### config.mk
export PLATFORM = ihp-sg13g2
export DESIGN_NAME = temporizador_param
export DESIGN_NICKNAME = d
export VERILOG_FILES = /design/src/rtl/temporizador_pkg.sv /design/src/rtl/temporizador_contador_carga.sv /design/src/rtl/temporizador_param.sv
export SDC_FILE = /design/constraint.sdc
export NUM_CORES = 1
export LEC_CHECK = 0
export ABC_AREA = 0
export BUFFER_PORTS_ARGS = -buffer_cell sg13g2_buf_2
export CAP_MARGIN = 10
export CORE_AREA = 20 20 83 86
export DETAILED_ROUTE_END_ITERATION = 6
export DIE_AREA = 0 0 103 106
export PLACE_DENSITY = 0.52
export SYNTH_ARGS = -nofsm -noshare
export SYNTH_HDL_FRONTEND = slang
export SYNTH_SLANG_ARGS = --single-unit
### constraint.sdc
create_clock -name i_clk -period 1.4 [get_ports i_clk]
set_clock_uncertainty 0.1 [all_clocks]
set_input_delay 0.07 -clock i_clk [delete_from_list [all_inputs] [get_ports i_clk]]
set_output_delay 0.07 -clock i_clk [all_outputs]
set_load 0.05 [all_outputs]
### src/rtl/temporizador_pkg.sv
// Shared types and constants for the temporizador_param timer.
package temporizador_pkg;
    typedef enum logic [1:0] {
        IDLE = 2'd0,
        RUN  = 2'd1,
        DONE = 2'd2
    } estado_t;

    localparam int DEFAULT_WIDTH = 4;
    localparam int DEFAULT_LIMIT = 10;
    localparam int WRAP_CNT_W    = 8;
endpackage

### src/rtl/temporizador_contador_carga.sv
// Up-counter with synchronous clear, increment enable and terminal-count compare.
module contador_carga #(
    parameter int WIDTH = 4
) (
    input  logic             i_clk,
    input  logic             i_clr,
    input  logic             i_inc,
    input  logic [WIDTH-1:0] i_lim,
    output logic [WIDTH-1:0] o_cont,
    output logic             o_tc
);
    logic [WIDTH-1:0] r_cont;

    always_ff @(posedge i_clk) begin
        if (i_clr) begin
            r_cont <= '0;
        end else if (i_inc) begin
            r_cont <= r_cont + WIDTH'(1);
        end
    end

    assign o_cont = r_cont;
    assign o_tc   = (r_cont == i_lim);
endmodule

### src/rtl/temporizador_param.sv
// Terminal-count timer with one-shot/auto-reload modes and start/stop control.
// Optional TEMPORIZADOR_WRAP_CNT_EN adds a saturating terminal-count counter output.
//
// state | meaning
// IDLE  | stopped, count cleared
// RUN   | counting enabled cycles toward r_lim
// DONE  | one-shot finished, count held at r_lim
module temporizador_param #(
    parameter int WIDTH         = temporizador_pkg::DEFAULT_WIDTH,
    parameter int DEFAULT_LIMIT = temporizador_pkg::DEFAULT_LIMIT
) (
    input  logic             i_clk,
    input  logic             i_rst,
    input  logic             i_en,
    input  logic             i_start,
    input  logic             i_stop,
    input  logic [WIDTH-1:0] i_limit,
    input  logic             i_auto_reload,
    output logic [WIDTH-1:0] o_cont,
    output logic             o_busy,
`ifdef TEMPORIZADOR_WRAP_CNT_EN
    output logic [7:0]       o_wrap_cnt,
`endif
    output logic             o_saida
);
    import temporizador_pkg::*;

    estado_t          r_state;
    logic [WIDTH-1:0] r_lim;
    logic             r_ar;
    logic             r_busy;
    logic             r_saida;

    logic             w_tc;
    logic             w_tc_run;
    logic             w_clr;
    logic             w_inc;

    // A terminal count only matters on an enabled RUN cycle.
    assign w_tc_run = (r_state == RUN) && i_en && w_tc;
    assign w_clr    = i_rst || i_stop || i_start || (w_tc_run && r_ar);
    assign w_inc    = (r_state == RUN) && i_en && !w_tc;

    contador_carga #(.WIDTH(WIDTH)) u_contador (
        .i_clk  (i_clk),
        .i_clr  (w_clr),
        .i_inc  (w_inc),
        .i_lim  (r_lim),
        .o_cont (o_cont),
        .o_tc   (w_tc)
    );

    always_ff @(posedge i_clk) begin
        if (i_rst) begin
            r_state <= IDLE;
            r_lim   <= WIDTH'(DEFAULT_LIMIT);
            r_ar    <= 1'b0;
            r_busy  <= 1'b0;
            r_saida <= 1'b0;
        end else begin
            r_saida <= 1'b0;
            if (i_stop) begin
                r_state <= IDLE;
                r_busy  <= 1'b0;
            end else if (i_start) begin
                r_lim   <= i_limit;
                r_ar    <= i_auto_reload;
                r_state <= RUN;
                r_busy  <= 1'b1;
                // A restart landing on tc still reports the finished period.
                r_saida <= w_tc_run;
            end else begin
                case (r_state)
                    RUN: begin
                        if (w_tc_run) begin
                            r_saida <= 1'b1;
                            if (!r_ar) begin
                                r_state <= DONE;
                                r_busy  <= 1'b0;
                            end
                        end
                    end
                    DONE:    r_busy <= 1'b0;
                    default: begin
                        r_state <= IDLE;
                        r_busy  <= 1'b0;
                    end
                endcase
            end
        end
    end

    assign o_busy  = r_busy;
    assign o_saida = r_saida;

`ifdef TEMPORIZADOR_WRAP_CNT_EN
    logic [WRAP_CNT_W-1:0] r_wrap_cnt;

    always_ff @(posedge i_clk) begin
        if (i_rst || i_stop || i_start) begin
            r_wrap_cnt <= '0;
        end else if (w_tc_run && (r_wrap_cnt != '1)) begin
            r_wrap_cnt <= r_wrap_cnt + WRAP_CNT_W'(1);
        end
    end

    assign o_wrap_cnt = r_wrap_cnt;
`endif
endmodule
---- Word-level counts from Yosys, hierarchy flattened ----
Cells that the tools add are included.
word-level totals
  bits in registers ....................... 13
operators by class
  add/subtract/negate cells ............... 1
  equality and inequality tests ........... 8
  multiplexer cells ....................... 11
  bitwise gates (word level) .............. 2
  reductions and logical operators ........ 14
operator list
  cell                                                                    count
  1-bit 2-to-1 mux                                                        8
  2-bit inequality test (second input constant)                           3
  3-bit inequality test (second input constant)                           2
  3-bit AND reduction                                                     2
  4-bit by 1-bit adder with 4-bit output (second input constant)          1
  4-bit equality test                                                     1
  1-bit logical AND                                                       4
  2-bit 2-to-1 mux                                                        2
  2-bit one-hot mux with 2 select lines                                   1
  2-bit AND reduction                                                     2
  1-bit logical OR                                                        3
  3-bit OR reduction                                                      1
  2-bit by 1-bit equality test with 1-bit output (second input constant)  1
  2-bit equality test (second input constant)                             1
  1-bit inverter                                                          2
  2-bit OR reduction                                                      1
  1-bit zero test                                                         1

---- Depth between registers and ports, before layout ----
Gate-level depths: netlist (run 1).
  depth in word-level cells ............... 6
  depth in mapped cells ................... 5
  mapped depth without buffers ............ 4

---- By module ----
Synthesis (run 1) repeated with hierarchy kept, for this count alone.
unflattened totals
  cells, all modules ...................... 65
  area, all modules ....................... 1146.7 um^2
by module, submodules not included
  module              instances  cells each  area an instance (um^2)  sequential area each (um^2)
  temporizador_param  1          44          760.2                    440.9
  contador_carga      1          21          386.5                    196.0

---- Worst setup path before layout (run 1) ----
OpenSTA, ideal clock, no wires.
  kind .................................... flip-flop to flip-flop
  from .................................... register u_contador.r_cont[0], in the netlist u_contador.o_cont[0]
  to ...................................... register u_contador.r_cont[2], in the netlist u_contador.o_cont[2]
  data arrival time ....................... 0.965 ns
  setup slack ............................. 0.197 ns
  stages on the path, launching flop included .. 6
  buffers on the path ..................... 1
  cell sequence ........................... dfrbpq_1 -> xnor2_1 -> and4_1 -> buf_2 -> o21ai_1 -> a221oi_1
between the ends
  cells in the longest elaborated chain, start to end .. 4
RTL lines
  what                                                                                            line                               source
  from (decl)                                                                                     temporizador_contador_carga.sv:12  logic [WIDTH-1:0] r_cont;
  from (signal assigned)                                                                          temporizador_contador_carga.sv:18  r_cont <= r_cont + WIDTH'(1);
  parallel branches: the longest is 4 deep, another holds 4-bit by 1-bit adder with 4-bit output  --
Several ways; the timed one is not identified.
A chain may end at the register's enable or synchronous reset.

---- Final worst setup path (run 1) ----
  from .................................... input port i_start
  to ...................................... register r_lim[0]
between the ends
  cells in the longest elaborated chain, start to end .. 1
RTL lines
  what                                  line                      source
  from (decl)                           temporizador_param.sv:15  input logic i_start,
  2-bit AND reduction (no source line)  --
  to (signal assigned)                  temporizador_param.sv:56  r_lim <= WIDTH'(DEFAULT_LIMIT);
  to (signal assigned)                  temporizador_param.sv:66  r_lim <= i_limit;
  to (decl)                             temporizador_param.sv:29  logic [WIDTH-1:0] r_lim;
Every way passes these cells.

==> reports/results.ini, run 1 <==
[run_status]
status = finished, final reports clean

[die]
start_util_pct = 32.4
fp.dieW_um = 103
rows = 16
die_area_um2 = 10900
die_y_um = 106
tapCellCount = 0
fp.coreArea_um2 = 3770
ioPinCount = 16

[global_routing]
grt_usage_pct = 3.01
grt_pass1_vias = 565
metal2_usage_pct = 7.82
use_metal3_pct = 4.67
top_usage_layer = Metal2
antenna_found_initial = 0
grt_use_metal4_pct = 0
grt_max_degree = 9
grt_pass1_wl_um = 3540
overflow = 0

[critical_path]
cp-start-kind = primary input
crit_required_ns = 1.36
r2r-start = u_contador.o_cont[0]
end_kind = register
cpPeakStageDelay_ns = 0.37
slowest_stage = dlygate4sd3_1
worstPathCellList = dlygate4sd3_1, buf_2, nor2b_1, nand2_1, a21oi_1, dlygate4sd3_1
path_common_cell = dlygate4sd3_1
cp_max_fo = 5
cp-startpoint = i_start
crit_type = primary input to register
arrival_ns = 1.26

[logic_synthesis]
yosysUniqueCellTypes = 23
synth.area.top_cells = dfrbpq_1 52%, nand2_1 4.7%, xnor2_1 4.7%
synth_warnings = 1
synth.top_cell.area_share_pct = 52.1
yosys.area.top_type = dfrbpq_1
synth_area_um2 = 1220
synthCells = 70
ys_seq_elements = 13
avgSynthCellArea_um2 = 17.5
synth-seq-area-share_pct = 52.1

[timing]
setup_viol = 0
relSlewSlack_pct = 90.8
period_needed_ns = 1.30
rsz0062_at_grt = no
setup_slack_ns = 0.0985
finalCritPeriodShare_pct = 93.0
hold_viol = 0
final_max_slew_viol_count = 0
worst_pin_slew_ns = 0.230
fmax_mhz = 768
tns_ns = 0
fanout_violations = 0

[detailed_routing]
antenna_left = 0
wirelength_um = 2110
wl_metal2_um = 1100
wl_metal3_um = 987
first_iter_violations = 79
route.detailed.drc = 0
vias = 556
viasPerCell = 5.25
route.metal4.wl_um = 26
first_pass_iters = 4
wl_per_cell_um = 19.9

[final_layout]
fin_nets = 117
utilization_pct = 41.3
mostFrequentLayoutCell = buf_2
syn_to_final_growth_pct = 27.4
design_area_um2 = 1560
final_cell_mix = 18 x buf_2, 13 x dfrbpq_1, 13 x tiehi, 8 x nand2_1
drive_gt1_share_pct = 17.9
n_antenna_cell = 0
nFillCells = 242

[cts]
cts_buffers = 3
clkSinkCount = 13
h-tree-depth = 1
cts_resized = 0
cts_max_path_buffers = 2
cts_root_buf = buf_2
clkLatencyLatePin_ns = 0.17
cts_setup_buffers = 0
holdBufCountCts = 5
path_clk_slew_ns = 0.07
cts_tree = built

[power_and_ir_drop]
vdd_drop_max_mv = 3.35
p_leak_nw = 144
power.density_nw_per_um2 = 434

[placement]
portBuffers = 15
placed_area_um2 = 1440
dp_hpwl_um = 1710
place_congestion = 0.508
dpl_worst_slack_ns = 0.239

[job]
max_cap_viol_count = 0

[min_path]
min_path_type = primary input to register
hp-start = i_limit[1]

==> critical path: cells and delay by family <==
| kind | cells | cell delay, ns |
|---|---|---|
| buffers and inverters | 3 | 0.80 |
| AO/OA/AOI/OAI | 1 | 0.07 |
| AND/OR/NAND/NOR | 2 | 0.33 |
==> routing by layer <==
layer,vias to the layer above,share of wire (%)
Metal3,4,47
Metal2,234,52
Metal4,0,1.2
Metal1,318,-
Metal5,-,0
==> per-stage QoR <==
stage	std cells	power [mW]	hold slack (ns)
3_5_place_dp	97	0.558	0.132
2_1_floorplan	82	0.541	0.0227
3_3_place_gp	97	0.558	0.134
6_report	106	0.677	0.0413
5_1_grt	106	0.700	0.0354
4_1_cts	106	0.684	0.0357
==> sequential cells by signal, indices dropped and copies added, names as in the netlist <==
signal,flops
r_ar,1
o_busy,1
r_state,2
r_lim,4
u_contador.o_cont,4
o_saida,1
==> worst paths after layout <==
check | end | slack, ns | cells past startpoint
setup / recovery | r_lim[0] | 0.1 | 6
hold / removal | r_lim[1] | 0.04 | 3
setup reg to reg | u_contador.o_cont[1] | 0.22 | 4
hold reg to reg | o_busy | 0.21 | 2
==> cell type report <==
cell class / instances / area [um2] / area share, %
multi-input cells: 55 / 570 / 36.6
clock buffers: 3 / 27.2 / 1.75
repair buffers: 21 / 225 / 14.4
clock inverters: 1 / 5.44 / 0.349
tie cells: 13 / 94.3 / 6.05
flip-flops and latches: 13 / 637 / 40.9
==> report_power, final <==
part,internal (mW),switching [mW]
Clock,0.0453,0.0756
Combinational,0.0267,0.0229
Sequential,0.501,0.00446
Total,0.573,0.103
==> Yosys cell counts <==
library cell and count:
tiehi 1, nor4_1 1, dfrbpq_1 13, nand4_1 2
nor2_1 4, mux2_1 2, buf_2 1, nand2b_1 3
or3_1 2, nand3b_1 3, nor2b_2 1, a221oi_1 3
nor2b_1 1, nand3_1 2, o21ai_1 5, or2_1 4
nor3_1 1, and3_1 1, and2_1 2, nand2_1 8
and4_1 1, a21oi_1 5, xnor2_1 4
==> cell families after synthesis <==
family	after synthesis	synth area share, %
compound gates	13	11.0
other cells	1	0.593
buf+inv	1	0.742
mux	2	2.97
xor+xnor	4	4.75
simple gates	36	27.9
flops	13	52.1
Power figures use the tool's default switching activity.
==> run 2: changes to the inputs <==
- PLACE_DENSITY: 0.52 -> 0.5
- SYNTH_HIERARCHICAL: unset -> 1
- clock period: 1.4 -> 1.55 ns (I/O delays scaled with it)
==> run 2 against run 1 <==
Compared with the run above: hold slack got worse by 0.0028 ns; combinational power fell by 10%; register-to-register slack improved by 0.02 ns; core utilization fell by 1.7 points; die area did not move; clock power fell by 9.9%; total power fell by 10%; sequential share of layout area rose by 1.8 points; sequential cell count did not move; cell count fell by 4.7%; non-clock buffer count did not move; synthesized cell count fell by 7.1%.
==> reports/results.ini, run 2 <==
[min_path]
hp-start = i_stop
min_delay_worst_endpoint = r_lim[2]
hold_depth = 4
min_path_type = primary input to register

[detailed_routing]
vias = 476
first_pass_iters = 2
first_iter_violations = 55
route.detailed.drc = 0
wirelength_um = 1820
antenna_left = 0
wl_metal3_um = 897
wl_metal2_um = 910
route.metal4.wl_um = 7
viasPerCell = 4.71
wl_per_cell_um = 18.0

[cts]
cts_root_buf = buf_2
cts_resized = 0
cts_setup_buffers = 0
clkLatencyLatePin_ns = 0.17
h-tree-depth = 1
path_clk_slew_ns = 0.07
cts_max_path_buffers = 2
cts_buffers = 3
cts_tree = built
holdBufCountCts = 6
clkSinkCount = 13

[die]
start_util_pct = 30.4
die_y_um = 106
rows = 16
fp.dieW_um = 103
die_area_um2 = 10900
ioPinCount = 16
tapCellCount = 0
fp.coreArea_um2 = 3770

[logic_synthesis]
yosysUniqueCellTypes = 19
synth_area_um2 = 1150
synth_top_flop_cell = dfrbpq_1
ys_seq_elements = 13
synth-simple-area-share_pct = 24.2
synth_compound_area_share_pct = 4.75
synth.top_cell.area_share_pct = 55.5
yosysMostFrequentCell = dfrbpq_1
avgSynthCellArea_um2 = 17.6
synth_mux_area_share_pct = 3.16
synth_warnings = 4
synth_comb_area_leader = simple AND/OR/NAND/NOR gates
synth_top_cells_by_count = 13 x dfrbpq_1, 9 x nand2_1, 7 x nor2_1, 7 x xor2_1, 5 x a21oi_1
synth-seq-area-share_pct = 55.5
synth.area.top_cells = dfrbpq_1 56%, xor2_1 8.9%, nand2_1 5.7%
post_synth_xor_area_fraction_pct = 10.1
yosys.area.top_type = dfrbpq_1
synthCells = 65

[final_layout]
n_antenna_cell = 0
syn_to_final_growth_pct = 30.2
mostFrequentLayoutCell = buf_2
nFillCells = 247
drive_gt1_share_pct = 19.8
fin_nets = 112
final_cell_mix = 18 x buf_2, 13 x dfrbpq_1, 13 x tiehi, 9 x nand2_1
fin_cells = 101

[power_and_ir_drop]
total_power_uw = 609
vdd_drop_max_mv = 2.67
power_frac_comb_pct = 7.3
pwr-share-seq_pct = 74.9
power.density_nw_per_um2 = 408
p_int_uw = 519
sw_frac_of_total_pct = 14.8
power.net_switching_uw = 90.2
p_leak_nw = 148
clockPowerShare_pct = 17.8

[critical_path]
crit_type = register to register
slowest_stage = nor4_1
end_kind = register
worstPathCellList = xor2_1, nor4_1, nand3b_1, o21ai_1, and2_1
cp-start-kind = register
reg2reg_slack_ns = 0.24
worstRegToRegCells = 5
arrival_ns = 1.27
crit_required_ns = 1.52
r2r_end = r_state[1]
cp-startpoint = u_contador/o_cont[2]
cpPeakStageDelay_ns = 0.30
r2r-start = u_contador/o_cont[2]
cp_max_fo = 4

[placement]
place_congestion = 0.510
portBuffers = 15
dp_hpwl_um = 1470
dp.cells = 91
dpl_worst_slack_ns = 0.269

[global_routing]
grt_pass1_wl_um = 2940
grt_usage_pct = 2.60
antenna_found_initial = 0
overflow = 0
grt_max_degree = 8
grt_pass1_vias = 490

[timing]
finalCritPeriodShare_pct = 84.2
final_max_slew_viol_count = 0
holdWs_ns = 0.0386
worst_pin_slew_ns = 0.311
relSlewSlack_pct = 87.6
tns_ns = 0
setup_viol = 0
setup_slack_ns = 0.245
fmax_mhz = 766
rsz0062_at_grt = no
hold_viol = 0
fanout_violations = 0
period_needed_ns = 1.31

[job]
max_cap_viol_count = 0

[run_status]
status = finished, final reports clean

run 2: cell types whose count changed in the layout (fill, tap and decap cells not counted), moves of 2 or more:
cell	previous run	this run
nand3b_1	3	1
a221oi_1	3	0
xor2_1	0	7
xnor2_1	4	1
or3_1	2	0
nor2_1	4	7
o21ai_1	5	1
inv_1	1	3
run 2: cell type report:
cell class	instances	area, um2	share of cell area (%)
Multi-Input combinational cell	48	484	32.4
Sequential cell	13	637	42.6
Inverter	2	10.9	0.729
Tie cell	13	94.3	6.32
Clock inverter	1	5.44	0.365
Timing Repair Buffer	21	234	15.7
Clock buffer	3	27.2	1.82
run 2: power by group through the flow:
| stage | Sequential (mW) | Combinational [mW] | Clock [mW] |
|---|---|---|---|
| floorplan | 0.466 | 0.0203 | 0 |
| global placement | 0.466 | 0.0353 | 0 |
| detailed placement | 0.465 | 0.0355 | 0 |
| CTS | 0.455 | 0.0443 | 0.114 |
| global route | 0.454 | 0.0488 | 0.130 |
| finish | 0.456 | 0.0444 | 0.109 |
run 2: metal layers:
metal | share of wire (%) | global-route usage, % | up-vias
Metal5 | 0 | 0 | -
Metal4 | 0.39 | 0 | 0
Metal3 | 49 | 4.41 | 2
Metal2 | 50 | 6.25 | 192
Metal1 | - | - | 282
run 2: worst max-delay path: cells and delay by family (launching register included):
family | cells | cell delay (ns)
AO/OA/AOI/OAI | 1 | 0.12
XOR/XNOR | 1 | 0.12
flip-flops | 1 | 0.24
AND/OR/NAND/NOR | 3 | 0.62
run 2: logic make-up after synthesis:
family / after synthesis
compound gates: 6
xor+xnor: 8
buf+inv: 2
flops: 13
mux: 2
other cells: 2
simple gates: 32
run 2: per-stage QoR:
step / utilization, % / instance area, um2
floorplan: - / 1230
global placement: 36.1 / 1360
detailed placement: 36.1 / 1360
CTS: 39.6 / 1490
global route: 39.6 / 1490
finish: 39.6 / 1490
run 2: worst max-delay path by stage:
stage,cells after the start,endpoint,slack (ns)
detailed placement,5,r_state[1],0.27
global route,5,r_state[1],0.13
global placement,5,r_state[1],0.30
CTS,5,r_state[1],0.25
floorplan,5,r_state[1],0.24
finish,5,r_state[1],0.24
==> run 3: changes to the inputs <==
- ABC_AREA: 0 -> 1
- PLACE_DENSITY: 0.5 -> 0.51
- clock period: 1.55 -> 1.25 ns (I/O delays scaled with it)
==> run 3 against run 2 <==
Compared with the run above: die area is the same; critical path type unchanged; largest cell class unchanged; critical path depth grew 3; non-clock buffer count grew 7; synthesized cell count grew 14%; sequential share of layout area shrank 2.9 points; combinational power grew 51%; via count grew 7.8%; count of clock-buffer cells in the layout is the same.
==> reports/results.ini, run 3 <==
[run_status]
status = finished, final reports clean

[die]
ioPinCount = 16
fp.coreArea_um2 = 3770
tapCellCount = 0
start_util_pct = 31.2
die_area_um2 = 10900
die_y_um = 106
fp.dieW_um = 103
rows = 16

[logic_synthesis]
synth_area_um2 = 1180
synth_warnings = 4
avgSynthCellArea_um2 = 15.9
synth.area.top_cells = dfrbpq_1 54%, o21ai_1 6.2%, inv_1 5.6%
synth-simple-area-share_pct = 21.6
yosysUniqueCellTypes = 19
yosysMostFrequentCell = dfrbpq_1
yosys.area.top_type = dfrbpq_1
post_synth_xor_area_fraction_pct = 4.94
synth.top_cell.area_share_pct = 54.2
synth_top_flop_cell = dfrbpq_1
synthCells = 74
synth_compound_area_share_pct = 11.6
ys_seq_elements = 13
synth_comb_area_leader = simple AND/OR/NAND/NOR gates
synth_top_cells_by_count = 13 x dfrbpq_1, 12 x inv_1, 8 x o21ai_1
synth_mux_area_share_pct = 0
synth-seq-area-share_pct = 54.2

[placement]
placed_area_um2 = 1400
portBuffers = 15
dp_hpwl_um = 1430
place_congestion = 0.493
dp.cells = 101

[critical_path]
crit_type = register to register
crit_required_ns = 1.22
cp_max_fo = 5
cp_top_family = simple AND/OR/NAND/NOR gates
worstRegToRegCells = 8
worstPathCellList = xnor2_1, nand2_1, nor3_2, nand3_1, o21ai_1, inv_1, o21ai_1, nor2b_1
cp-start-kind = register
crit_buf_inv = 1
arrival_ns = 1.17
cpPeakStageDelay_ns = 0.24
path_common_cell = o21ai_1
end_kind = register
slowest_stage = dfrbpq_2
cp.depth = 8

[final_layout]
n_antenna_cell = 0
mostFrequentLayoutCell = buf_2
drive_gt1_share_pct = 29.1
final-seq-area_um2 = 644
syn_to_final_growth_pct = 37.7
final_cell_mix = 18 x buf_2, 13 x inv_1, 13 x tiehi, 9 x dlygate4sd3_1, 9 x dfrbpq_1
fin_nets = 128
design_area_um2 = 1620
multiInputGateArea_um2 = 459
fin_cells = 117
nFillCells = 235

[cts]
cts_max_path_buffers = 2
clkSinkCount = 13
h-tree-depth = 1
cts_buffers = 3
path_clk_slew_ns = 0.08
cts_root_buf = buf_2
clkLatencyLatePin_ns = 0.18
cts_tree = built

[detailed_routing]
wirelength_um = 1970
wl_per_cell_um = 16.8
viasPerCell = 4.38
vias = 513
antenna_left = 0
first_iter_violations = 24
first_pass_iters = 4
route.detailed.drc = 0

[global_routing]
antenna_found_initial = 0
grt_usage_pct = 2.62
grt_max_degree = 9
grt_pass1_vias = 516
grt_pass1_wl_um = 3010
overflow = 0

[timing]
hold_viol = 0
setup_viol = 0
period_needed_ns = 1.21
tns_ns = 0
fmax_mhz = 828
worst_pin_slew_ns = 0.147
finalCritPeriodShare_pct = 96.6
fanout_violations = 0
relSlewSlack_pct = 94.1
final_max_slew_viol_count = 0

[power_and_ir_drop]
vdd_drop_max_mv = 2.41
p_leak_nw = 143
power.density_nw_per_um2 = 478

[min_path]
hold_depth = 2
min_path_type = register to register

[job]
max_cap_viol_count = 0

-- run 3: routing by layer --
layer   wire (um)  part of all wire [%]  up-vias  track usage [%]
Metal5          0                     0        -                0
Metal4         15                  0.76        0                0
Metal3        844                    43        4             3.88
Metal2       1110                    56      193             7.08
Metal1          -                     -      316                -
-- run 3: path summary, 6_finish.rpt --
| kind | slack, ns | from | endpoint |
|---|---|---|---|
| setup / recovery | 0.04 | u_contador/o_cont[0] | u_contador/o_cont[0] |
| hold / removal | 0.22 | r_lim[1] | r_lim[1] |
| setup reg to reg | 0.04 | u_contador/o_cont[0] | u_contador/o_cont[0] |
| hold reg to reg | 0.22 | r_lim[1] | r_lim[1] |
-- run 3: per-stage QoR --
step	setup WS [ns]	total power [mW]	utilization, %	hold WS [ns]
after floorplan	0.0231	0.612	-	0.0611
after global placement	0.0959	0.630	37.2	0.127
after detailed placement	0.0823	0.630	37.2	0.130
after CTS	0.0591	0.779	42.0	0.224
after global routing	-0.0315	0.802	42.9	0.244
final	0.0421	0.773	42.9	0.218
-- run 3: tightest hold or removal path, stage by stage (launching register included) --
cell	delay (ns)
dfrbpq_1	0.20
inv_1	0.03
o21ai_1	0.05
-- run 3: area by class of cell --
cell class	instances	area share, %
Tie cell	13	5.83
Sequential cell	13	39.8
Clock inverter	1	0.336
Clock buffer	3	1.68
Timing Repair Buffer	28	19.3
Inverter	13	4.71
Multi-Input combinational cell	46	28.4
-- run 3: report_power, final --
part	internal [mW]	switching, mW
Sequential	0.566	0.00477
Clock	0.0507	0.0846
Combinational	0.0353	0.0318
-- run 3: cells by family (layout without fill, tap and decap cells) --
kind of cell / count (synthesis) / after routing
AOI/OAI and AO/OA: 15 / 15
xor gates and xnor gates: 4 / 4
buffers and inverters: 13 / 45
DFF: 13 / 13
other: 2 / 13
and+or+nand+nor: 27 / 27
-- run 3: repair_timing --
item,CTS,global route
hold endpoints to repair,9,0
setup buffers,0,3
resized for setup,0,3
setup endpoints to repair,0,3
hold buffers,9,0
